[src/rtl/c2h_stream_ctrl.sv]
// Result-FIFO to XDMA C2H AXI-Stream drainer with partial final-beat tkeep,
// a 2-entry output skid and an irq req/ack completion handshake.
module c2h_stream_ctrl #(
   parameter int TCQ        = 1,
   parameter int DATA_WIDTH = 128,
   parameter int KEEP_WIDTH = DATA_WIDTH / 8,
   parameter int LEN_WIDTH  = 32,
   parameter int IRQ_WIDTH  = 1
) (
   input  logic                  user_clk,
   input  logic                  user_rst,
   input  logic                  process_done,
   input  logic [LEN_WIDTH-1:0]  data_len,
   input  logic [DATA_WIDTH-1:0] fifo_dout,
   output logic                  fifo_rd_en,
   input  logic                  fifo_empty,
   output logic [DATA_WIDTH-1:0] m_axis_c2h_tdata,
   output logic [KEEP_WIDTH-1:0] m_axis_c2h_tkeep,
   output logic                  m_axis_c2h_tlast,
   output logic                  m_axis_c2h_tvalid,
   input  logic                  m_axis_c2h_tready,
   output logic [IRQ_WIDTH-1:0]  irq_req,
   input  logic [IRQ_WIDTH-1:0]  irq_ack,
   output logic                  busy,
   output logic                  done_dropped
);

   localparam int KW_LOG2 = $clog2(KEEP_WIDTH);
   localparam int CW      = LEN_WIDTH - KW_LOG2 + 1;
   localparam logic [CW-1:0]         CNT_ONE   = {{(CW-1){1'b0}}, 1'b1};
   localparam logic [KEEP_WIDTH-1:0] KEEP_ONES = '1;

   typedef enum logic [1:0] {
      S_IDLE,
      S_STREAM,
      S_IRQ
   } state_e;

   state_e                state_q, state_d;
   logic [KW_LOG2-1:0]    rem_q, rem_d;
   logic [CW-1:0]         rd_left_q, rd_left_d;
   logic [CW-1:0]         tx_left_q, tx_left_d;
   logic                  inflight_q, inflight_d;
   logic [1:0]            cnt_q, cnt_d;
   logic [DATA_WIDTH-1:0] head_q, head_d;
   logic [DATA_WIDTH-1:0] tail_q, tail_d;
   logic                  irq_req_q, irq_req_d;
   logic                  done_dropped_q, done_dropped_d;

   logic [KW_LOG2-1:0]    len_rem;
   logic [CW-1:0]         beats;
   logic [1:0]            occ;
   logic                  push;
   logic                  pop;
   logic                  room;

   // TCQ only ever shaped simulation delays; this RTL is zero-delay.
   logic                  unused_ok;
   assign unused_ok = ^{irq_ack, TCQ[0]};

   always_comb begin
      len_rem = data_len[KW_LOG2-1:0];
      beats   = {1'b0, data_len[LEN_WIDTH-1:KW_LOG2]}
              + {{(CW-1){1'b0}}, (len_rem != '0)};
      push    = inflight_q;
      pop     = (cnt_q != 2'd0) && m_axis_c2h_tready;
      occ     = cnt_q + {1'b0, inflight_q};
      // A beat leaving this cycle frees its slot, which keeps 1 beat/cycle.
      room    = (occ < 2'd2) || (pop && (occ == 2'd2));
   end

   always_comb begin
      state_d        = state_q;
      rem_d          = rem_q;
      rd_left_d      = rd_left_q;
      tx_left_d      = tx_left_q;
      head_d         = head_q;
      tail_d         = tail_q;
      cnt_d          = cnt_q;
      irq_req_d      = 1'b0;
      done_dropped_d = process_done && (state_q != S_IDLE);
      fifo_rd_en     = 1'b0;

      case (state_q)
         S_IDLE: begin
            if (process_done) begin
               rem_d = len_rem;
               if (data_len == '0) begin
                  state_d = S_IRQ;
               end else begin
                  rd_left_d = beats;
                  tx_left_d = beats;
                  state_d   = S_STREAM;
               end
            end
         end
         S_STREAM: begin
            fifo_rd_en = !fifo_empty && (rd_left_q != '0) && room;
            if (fifo_rd_en) begin
               rd_left_d = rd_left_q - CNT_ONE;
            end
            if (pop) begin
               tx_left_d = tx_left_q - CNT_ONE;
               if (tx_left_q == CNT_ONE) begin
                  state_d = S_IRQ;
               end
            end
         end
         S_IRQ: begin
            if (irq_req_q && irq_ack[0]) begin
               state_d = S_IDLE;
            end else begin
               irq_req_d = 1'b1;
            end
         end
         default: state_d = S_IDLE;
      endcase

      inflight_d = fifo_rd_en;

      case ({push, pop})
         2'b10: begin
            if (cnt_q == 2'd0) begin
               head_d = fifo_dout;
            end else begin
               tail_d = fifo_dout;
            end
            cnt_d = cnt_q + 2'd1;
         end
         2'b01: begin
            head_d = tail_q;
            cnt_d  = cnt_q - 2'd1;
         end
         2'b11: begin
            if (cnt_q == 2'd1) begin
               head_d = fifo_dout;
            end else begin
               head_d = tail_q;
               tail_d = fifo_dout;
            end
         end
         default: ;
      endcase
   end

   always_ff @(posedge user_clk or negedge user_rst) begin
      if (!user_rst) begin
         state_q        <= S_IDLE;
         rem_q          <= '0;
         rd_left_q      <= '0;
         tx_left_q      <= '0;
         inflight_q     <= 1'b0;
         cnt_q          <= '0;
         head_q         <= '0;
         tail_q         <= '0;
         irq_req_q      <= 1'b0;
         done_dropped_q <= 1'b0;
      end else begin
         state_q        <= state_d;
         rem_q          <= rem_d;
         rd_left_q      <= rd_left_d;
         tx_left_q      <= tx_left_d;
         inflight_q     <= inflight_d;
         cnt_q          <= cnt_d;
         head_q         <= head_d;
         tail_q         <= tail_d;
         irq_req_q      <= irq_req_d;
         done_dropped_q <= done_dropped_d;
      end
   end

   always_comb begin
      m_axis_c2h_tvalid = (cnt_q != 2'd0);
      m_axis_c2h_tdata  = head_q;
      m_axis_c2h_tlast  = m_axis_c2h_tvalid && (tx_left_q == CNT_ONE);
      m_axis_c2h_tkeep  = '0;
      if (m_axis_c2h_tvalid) begin
         m_axis_c2h_tkeep = (m_axis_c2h_tlast && (rem_q != '0)) ?
                            ~(KEEP_ONES << rem_q) : KEEP_ONES;
      end
      irq_req      = '0;
      irq_req[0]   = irq_req_q;
      busy         = (state_q != S_IDLE);
      done_dropped = done_dropped_q;
   end

endmodule

[config.mk]
export PLATFORM = ihp-sg13g2
export DESIGN_NAME = c2h_stream_ctrl
export DESIGN_NICKNAME = d
export VERILOG_FILES = /design/src/rtl/c2h_stream_ctrl.sv
export SDC_FILE = /design/constraint.sdc
export NUM_CORES = 1
export LEC_CHECK = 0
export ABC_AREA = 1
export BUFFER_PORTS_ARGS = -buffer_cell sg13g2_buf_4
export CAP_MARGIN = 0
export CORE_UTILIZATION = 40
export CTS_CLUSTER_DIAMETER = 60
export CTS_CLUSTER_SIZE = 4
export DETAILED_ROUTE_END_ITERATION = 8
export PLACE_DENSITY = 0.65
export SETUP_SLACK_MARGIN = 0.02
export SYNTH_ARGS = -nofsm -noshare
export SYNTH_HDL_FRONTEND = slang
export SYNTH_SLANG_ARGS = --single-unit
[constraint.sdc]
create_clock -name user_clk -period 5.9 [get_ports user_clk]
set_input_delay 1.77 -clock user_clk [delete_from_list [all_inputs] [get_ports user_clk]]
set_output_delay 1.77 -clock user_clk [all_outputs]
set_load 0.02 [all_outputs]
Word-level counts from Yosys, hierarchy flattened:

Cells that the tools add are included.

* output and inout port bits: 150
* bits in registers: 325
* logic and storage cells: 88
* input port bits: 166

* multiplexer cells: 24
* bitwise gates (word level): 1
* $lt $le $gt $ge: 1
* reductions and logical operators: 28
* eq/ne operators: 17
* shift-type cells: 1
* add/sub/neg operators: 6

Operator list (number)
* two-way mux 128 bit: 4
* one-hot mux 128 bit (3 select lines): 1
* one-hot mux 128 bit (2 select lines): 1
* two-way mux 29 bit: 4
* one-hot mux 29 bit (2 select lines): 2
* subtractor 29 x 1 -> 29 bit, second input constant: 2
* zero test 32 bit: 1
* two-way mux 16 bit: 2
* adder 28 x 1 -> 29 bit: 1
* == test 29 x 1 -> 1 bit, second input constant: 1
* nonzero test 29 bit: 1
* inequality test 2 bit, second input constant: 9
* NOT 16 bit: 1
* left shift 16 x 4 -> 16 bit, first input constant: 1
* AND reduction 4 bit: 3
* two-way mux 2 bit: 5
* nonzero test 2 bit: 5
* == test 2 bit, second input constant: 4
* logical AND 1 bit: 8
* nonzero test 4 bit: 2
* == test 2 x 1 -> 1 bit, second input constant: 3
* one-hot mux 2 bit (3 select lines): 1
* zero test 2 bit: 2
* one-hot mux 2 bit (2 select lines): 1
* other kinds (10): 13

Logic depth before layout (Yosys ltp):

Gate-level depths: netlist (run 1).

* depth after elaboration: 7
* depth in mapped cells: 20
* depth with buffers taken out: 20

Worst setup path before layout (run 1):

Ideal clock, no wire load.

* path kind: input to output
* start point: input port m_axis_c2h_tready
* end point: output port fifo_rd_en
* arrival time: 2.440 ns
* data required time: 4.130 ns
* slack: 1.690 ns
* path buffers: 0
* stages: 6
* path through: inv_1 nor2_1 nand3_1 a21oi_1 nand3b_1 nor2_1

* cells in the longest elaborated chain, start to end: 5

Ends and longest elaborated chain
* start: declaration: line 21 `input logic m_axis_c2h_tready,`
* logical AND 1 bit: line 66 `pop = (cnt_q != 2'd0) && m_axis_c2h_tready;`
* logical AND 1 bit: line 69 `room = (occ < 2'd2) || (pop && (occ == 2'd2));`
* logical OR 1 bit: line 69
* logical AND 1 bit: line 98 `fifo_rd_en = !fifo_empty && (rd_left_q != '0) && room;`
* two-way mux 1 bit: line 84 `case (state_q)`
* end: declaration: line 15 `output logic fifo_rd_en,`

Every way passes these cells.

Worst setup path after layout (run 1):

Same ends and word-level chain as after synthesis.

==> summary.md, run 1 <==
| Metric | Value |
|---|---|
| YS warnings | 1 |
| DR vias/cell | approximately 6 |
| Clock root buffer | buf_8 |
| Port Buffers | 315 |
| Crit path kind | input pin to output port |
| Worst reg-to-reg setup slack | 2.93 ns |
| Cell accounting for the most synthesized area | dfrbpq_1 |
| Compound-Gate Fraction of Synth Area | 0.1397 |
| Total die area | about 0.090 sq mm |
| # diodes | 0 |
| Top cell type's share of synthesized area | 0.5648 |
| Main combinational cell family by area after synthesis | compound AO/OA/AOI/OAI gates |
| Inserted Clock Buffers | 100 |
| Rel. slew slack | 0.7375 |
| Max-Cap Viols | 0 |
| H-Tree Depth | 4 |
| Tcrit/Tclk final | 0.7546 |
| Die X | between 300 and 400 um |
| Max-fanout violation count | 1 |
| I/O pin cnt | roughly 320 |
| Worst slew pin tran | 0.6581 ns |
| Clock transition at path regs | ~0.020 ns |
| XOR/XNOR share of the synthesized area | 0.01648 |
| Syn Inst Count | about 1600 |
| Power Density | between 300 and 400 mW/mm^2 |
| Hold slack | roughly 0.29 ns |
| Detailed Place HPWL | 51390 um |
| GRT Util Overall | 0.09386 |
| Top-count cell post-synth | dfrbpq_1 |
| Setup crit start kind | input pin |
| Minimum clock period | 4.452 ns |
| Hold_buf cts | 0 |
| CTS Buffer Depth | 3 |
| Post-synthesis mux area share | 0.08367 |
| Core Area | ~0.069 sq mm |
| Critical Path Sink Type | output port |
| Row cnt | between 60 and 70 |
| # DRC | 0 |
| Leak Pwr | 2277 nW |
| Pins Over Slew Limit | 0 |
| Layout cell share with drive strength beyond 1 | 0.2096 |
| FF+latch count, synth | 325 |
| Syn Std Cell Area | approximately 0.028 sq mm |
| Max frequency | 0.2246 GHz |
| Net Count, Synth | 1815 |
| CP max FO | 5 |
| Die H | 300.5 um |
| Worst skew pair latency | between 0.4 and 0.5 ns |
| CTS tree | built |
| Simple-Gate Fraction of Synth Area | 0.1233 |
| Hold Crit Class | register to register |
| Tapcells | 0 |
| Yosys cell types | 29 |
| Number of global-route vias before repair | 13860 |
| Post_cts resized | 0 |
| DR pass1 iterations | 4 |
| Setup-failing EPs final | 0 |
| Vias post-DR | approximately 13000 |
| Maximum VDD drop | 7411 uV |
| Outcome | finished, violations left |
| First-pass GRT wire length | 99780 um |
| Worst Path Required | just over 4 ns |
| Initial Util | 0.4080 |
| Gr ovfl total | 0 |
| Post-route ant nets | 0 |
| Post-CTS setup buffer count | 0 |
| Final net count | roughly 2300 |
| Synth area leaders | dfrbpq_1 56%, mux2_1 8.4%, nand2_1 6.1% |
| Setup_tns | 0 ns |
| Final GP Congestion | 0.5209 |
| Initial antenna violation count | 0 |
| Predominant post-synthesis flop cell | dfrbpq_1 |
| Post-synth top cells | 325 x dfrbpq_1, 236 x inv_1, 235 x nand2_1, 187 x a21oi_1, 150 x a22oi_1 |
| Avg Inst Size Synth | 17.10 sq um |
| Worst Skew | 0.006455 ns |
| Crit path DAT | about 2.7 ns |
| Final hold violation count | 0 |
| Wire per inst | just over 30 um |
| Sink Count | ~330 |
| Largest net degree at the start of global routing | 17 |
| RSZ-0062 raised after global routing | no |
| Area Growth Syn to Fin | 36.54% |
| Failing checks | fanout limit |
| DRT iter0 DRCs | 708 |
| Sequential fraction of the synthesis area | 0.5648 |
| Total routed wirelength | 66140 um |
[final timing paths]
check,startpoint,endpoint,cells after the start
max,m_axis_c2h_tready,fifo_rd_en,8
min,rd_left_q[23]$_DFFE_PN0P_,rd_left_q[23]$_DFFE_PN0P_,2
max reg2reg,rd_left_q[0]$_DFFE_PN0P_,rd_left_q[13]$_DFFE_PN0P_,22
min reg2reg,rd_left_q[23]$_DFFE_PN0P_,rd_left_q[23]$_DFFE_PN0P_,2
min in group asynchronous,user_rst,tail_q[68]$_DFFE_PN0P_,2
max in group asynchronous,user_rst,m_axis_c2h_tdata[25]$_DFFE_PN0P_,6
[final cells by class]
class / instances / area, sq um
Clock inverter: 5 / 30.84
Fill cell: 3544 / 30610
Multi-Input combinational cell: 992 / 10240
Clock buffer: 113 / 5104
Timing Repair Buffer: 499 / 5910
Inverter: 237 / 1292
Sequential cell: 325 / 15920
[logic make-up (layout without fill, tap and decap cells)]
logic type / Yosys count / in the layout
and+or+nand+nor: 428 / 428
AOI/OAI and AO/OA: 402 / 402
xor gates and xnor gates: 32 / 32
buffers and inverters: 332 / 854
muxes: 130 / 130
DFF: 325 / 325
[power breakdown]
part / internal [W] / switching, W
Clock: 0.00276 / 0.000964
Combinational: 0.00150 / 0.00184
Sequential: 0.00452 / 0.000432
Total: 0.00878 / 0.00324
[state kept, by name, indices dropped and copies added (netlist names), 2 cells and up]
register and cells:
rem_q 4, m_axis_c2h_tdata 128, rd_left_q 29, state_q 2, tail_q 128, cnt_q 2
tx_left_q 29
[per-layer routing]
layer | wire length [um] | share of wire | vias to the layer above | global-route usage
Metal3 | 31170 | 0.47 | 265 | 0.1584
Metal4 | 1312 | 0.020 | 2 | 0.0006608
Metal1 | - | - | 6851 | -
Metal5 | 9 | 0.00014 | - | 0
Metal2 | 33650 | 0.51 | 6281 | 0.2219
[metrics by stage]
step | total power (W) | area (sq um) | utilization | std cells | worst slack [ns]
detailed placement | 0.008273 | 33360 | 0.4828 | 2053 | 1.448
CTS | 0.01205 | 38500 | 0.5571 | 2171 | 1.446
finish | 0.01202 | 38500 | 0.5571 | 2171 | 1.448
global placement | 0.008205 | 33360 | 0.4828 | 2053 | 1.505
global route | 0.01255 | 38500 | 0.5571 | 2171 | 1.239
floorplan | 0.006905 | 28200 | - | 1649 | 1.690
[critical path, cell delays in order]
cell	delay (ns)
buf_4	0.07
inv_1	0.04
nor2_1	0.18
nand3_1	0.15
a21oi_1	0.10
nand3b_1	0.13
nor2_1	0.11
buf_4	0.13
[cells in the final DEF (no fill, tap or decap), types with 5 or more instances in the layout]
cell type,count
buf_4,315
buf_1,183
nand2b_1,7
buf_16,112
a21oi_1,187
xnor2_1,31
nor4_1,11
nor3_1,11
inv_1,239
nand3_1,44
nor2_1,64
nand2_1,235
o21ai_1,59
nand4_1,12
dfrbpq_1,325
nor2_2,12
mux2_1,130
a22oi_1,150
nor2b_1,8
nand3b_1,7
a21o_1,5
nand2_2,7
Note: power is estimated with default switching activity, not from simulation.
==> run 2, diff against run 1 <==
--- a/config.mk
+++ b/config.mk
@@ -12,7 +12,7 @@
 export CTS_CLUSTER_DIAMETER = 60
 export CTS_CLUSTER_SIZE = 4
 export DETAILED_ROUTE_END_ITERATION = 8
-export PLACE_DENSITY = 0.65
+export PLACE_DENSITY = 0.67
 export SETUP_SLACK_MARGIN = 0.02
 export SYNTH_ARGS = -nofsm -noshare
 export SYNTH_HDL_FRONTEND = slang
==> constraint.sdc (replaced) <==
create_clock -name user_clk -period 3.91 [get_ports user_clk]
set_input_delay 1.173 -clock user_clk [delete_from_list [all_inputs] [get_ports user_clk]]
set_output_delay 1.173 -clock user_clk [all_outputs]
set_load 0.02 [all_outputs]
==> summary.md, run 2 (synthesis gave the netlist of run 1 again) <==
| Metric | Value |
|---|---|
| Outcome | finished, violations left |
| Failing checks | fanout limit |
| Largest net degree at the start of global routing | 17 (unchanged) |
| DRT iter0 DRCs | 736 (+4.0%) |
| Final net count | 2347 (+1.1%) |
| Minimum clock period | around 3.6 ns |
| Crit path kind | register to output port |
| Cell Chain, Critical Path | nor2_2 > nand3_1 > nor2_2 > nand2_2 > nor2_2 > nand3_1 > nor2_2 > nand2_2 > nor2_2 > nand3_1 > nor2_2 > nand2_2 > nor2_2 > nand3_1 > nand3b_1 > nor2_1 > buf_4 |
| CP endpoint | fifo_rd_en |
| Crit path max-delay family | simple AND/OR/NAND/NOR gates |
| Register-to-Register Path Depth | 20 (-9.1%) |
| Delay of the slowest critical-path stage | 0.20 ns (+0.02 ns) |
| Wire per inst | 30.63 um (+0.53%) |
| Worst Path Required | 2.74 ns (-1.39 ns) |
| Critical Path Sink Type | output port |
| Max frequency | 0.2777 GHz |
| Instance area at placement | 0.03350 sq mm (+0.41%) |
| # diodes | 0 (unchanged) |
| Port Buffers | 315 (unchanged) |
| # DRC | 0 (unchanged) |
| Total die area | 0.09030 sq mm (unchanged) |
| Commonest non-fill, non-tap cell in the layout | dfrbpq_1 |
| Setup-failing EPs final | 0 (unchanged) |
| CP max FO | 5 (unchanged) |
| Crit path DAT | 2.43 ns (-0.25 ns) |
| Final GP Congestion | 0.5161 (-0.92%) |
| GRT Util Overall | 0.09597 (+0.002104) |
| Max-Cap Viols | 0 (unchanged) |
| RSZ-0062 raised after global routing | no |
| Die X | 300.5 um (unchanged) |
| Number of global-route vias before repair | 14130 (+2.0%) |
| DR pass1 iterations | 5 (+1) |
| Tcrit/Tclk final | 0.9211 |
| Initial antenna violation count | 0 (unchanged) |
| Placed cells | 2070 (+0.83%) |
| R2r endpoint | rd_left_q[11]$_DFFE_PN0P_ |
| Setup_tns | 0 ns (unchanged) |
| Worst Path Buf+Inv | 1 (-2) |
| Worst path depth | 17 (+9) |
| CTS Buffer Depth | 3 (unchanged) |
| Gr ovfl total | 0 (unchanged) |
| Inserted Clock Buffers | 99 (-1.0%) |
| CTS tree | built |
| Worst slew pin tran | 0.6960 ns (+0.03792 ns) |
| Commonest cells after routing, fill and taps aside | 325 x dfrbpq_1, 316 x buf_4, 239 x inv_1, 235 x nand2_1, 206 x buf_1 |
| Die H | 300.5 um (unchanged) |
| Most frequent cell on the critical path | nor2_2 |
| Setup crit start kind | register |
| Final instance area | 0.03869 sq mm (+0.50%) |
| Max stage delay cell, worst path | dfrbpq_1 |
| Vias post-DR | 13610 (+1.6%) |
| Initial Util | 0.4080 (unchanged) |
| Hold Crit Class | register to register |
| Final Non-Filler Cells | 2196 (+1.2%) |
| Worst reg-to-reg setup slack | 1.20 ns (-1.73 ns) |
| DR vias/cell | 6.199 (+0.45%) |
| H-Tree Depth | 4 (unchanged) |
| Sink Count | 325 (unchanged) |
| Pins Over Slew Limit | 0 (unchanged) |
| Worst Skew | 0.005319 ns (-0.001135 ns) |
| I/O pin cnt | 316 (unchanged) |
| Rel. slew slack | 0.7224 (-0.01513) |
| Power Density | 470.0 mW/mm^2 (+50%) |
| Worst r2r src | rd_left_q[0]$_DFFE_PN0P_ |
| Row cnt | 69 (unchanged) |
| Maximum VDD drop | 11120 uV (+50%) |
| Total routed wirelength | 67260 um (+1.7%) |
| Area Growth Syn to Fin | 37.23% |
| Clock transition at path regs | 0.02 ns (about the same) |
| Layout cell share with drive strength beyond 1 | 0.2081 (-0.001475) |
| Filler Cells Inserted | 3496 (-1.4%) |
| First-pass GRT wire length | 102100 um (+2.4%) |
| Core Area | 0.06911 sq mm (unchanged) |
| Leak Pwr | 2275 nW (about the same) |
| Post-route ant nets | 0 (unchanged) |
| Clock root buffer | buf_8 |
| Final hold violation count | 0 (unchanged) |
| Worst skew pair latency | 0.41 ns (about the same) |
| Tapcells | 0 (unchanged) |
| Max-fanout violation count | 1 (unchanged) |
| Detailed Place HPWL | 52200 um (+1.6%) |
| Worst setup path start | rd_left_q[0]$_DFFE_PN0P_ |
## run 2: cell types whose count changed in the layout (fill, tap and decap cells not counted)
cell,change
buf_2,+3
buf_4,+1
inv_2,-2
buf_1,+23
## run 2: through the flow
| stage | hold WS (ns) | util | total power [W] | setup slack (ns) |
|---|---|---|---|---|
| 3_5_place_dp | 0.2861 | 0.4847 | 0.01254 | 0.5133 |
| 3_3_place_gp | 0.2833 | 0.4847 | 0.01240 | 0.5639 |
| 6_report | 0.2891 | 0.5599 | 0.01818 | 0.3086 |
| 4_1_cts | 0.2932 | 0.5588 | 0.01821 | 0.09633 |
| 5_1_grt | 0.3127 | 0.5599 | 0.01901 | 0.03663 |
| 2_1_floorplan | 0.2678 | - | 0.01042 | 0.8940 |
## run 2: tightest hold or removal path: stages, from the launching register on
cell and delay (ns):
dfrbpq_1 0.17, o21ai_1 0.04, nand2_1 0.04
## run 2: repair_timing
action / in CTS / in global routing
hold endpoints to repair: 0 / 0
endpoints found under the setup margin: 0 / 1
setup buffers: 0 / 10
hold buffers: 0 / 0
resized for setup: 0 / 0
## run 2: power breakdown
part / internal, W / switching, W / total [W]
Clock: 0.00416 / 0.00144 / 0.00560
Combinational: 0.00228 / 0.00281 / 0.00510
Sequential: 0.00683 / 0.000658 / 0.00749
## run 2: routing by layer
metal / up-vias / wire length (um) / GRT usage
Metal1: 6900 / - / -
Metal2: 6438 / 34070 / 0.2302
Metal3: 274 / 31510 / 0.1593
Metal4: 2 / 1669 / 0.0008025
Metal5: - / 2 / 0
## run 2: worst min-delay path by stage
stage | startpoint | endpoint | cells past startpoint
6_report | rd_left_q[23]$_DFFE_PN0P_ | rd_left_q[23]$_DFFE_PN0P_ | 2
5_1_grt | m_axis_c2h_tdata[44]$_DFFE_PN0P_ | m_axis_c2h_tdata[44]$_DFFE_PN0P_ | 2
4_1_cts | rd_left_q[23]$_DFFE_PN0P_ | rd_left_q[23]$_DFFE_PN0P_ | 2
3_5_place_dp | rd_left_q[23]$_DFFE_PN0P_ | rd_left_q[23]$_DFFE_PN0P_ | 2
3_3_place_gp | rd_left_q[23]$_DFFE_PN0P_ | rd_left_q[23]$_DFFE_PN0P_ | 2
2_1_floorplan | rd_left_q[23]$_DFFE_PN0P_ | rd_left_q[23]$_DFFE_PN0P_ | 2
## run 2: area by class of cell
class	count	area [sq um]	area share
clock inverter	3	16.33	0.0004220
timing repair buffer	526	6118	0.1581
multi-input combinational	992	10240	0.2647
sequential	325	15920	0.4115
clock buffer	113	5104	0.1319
inverter	237	1292	0.03339
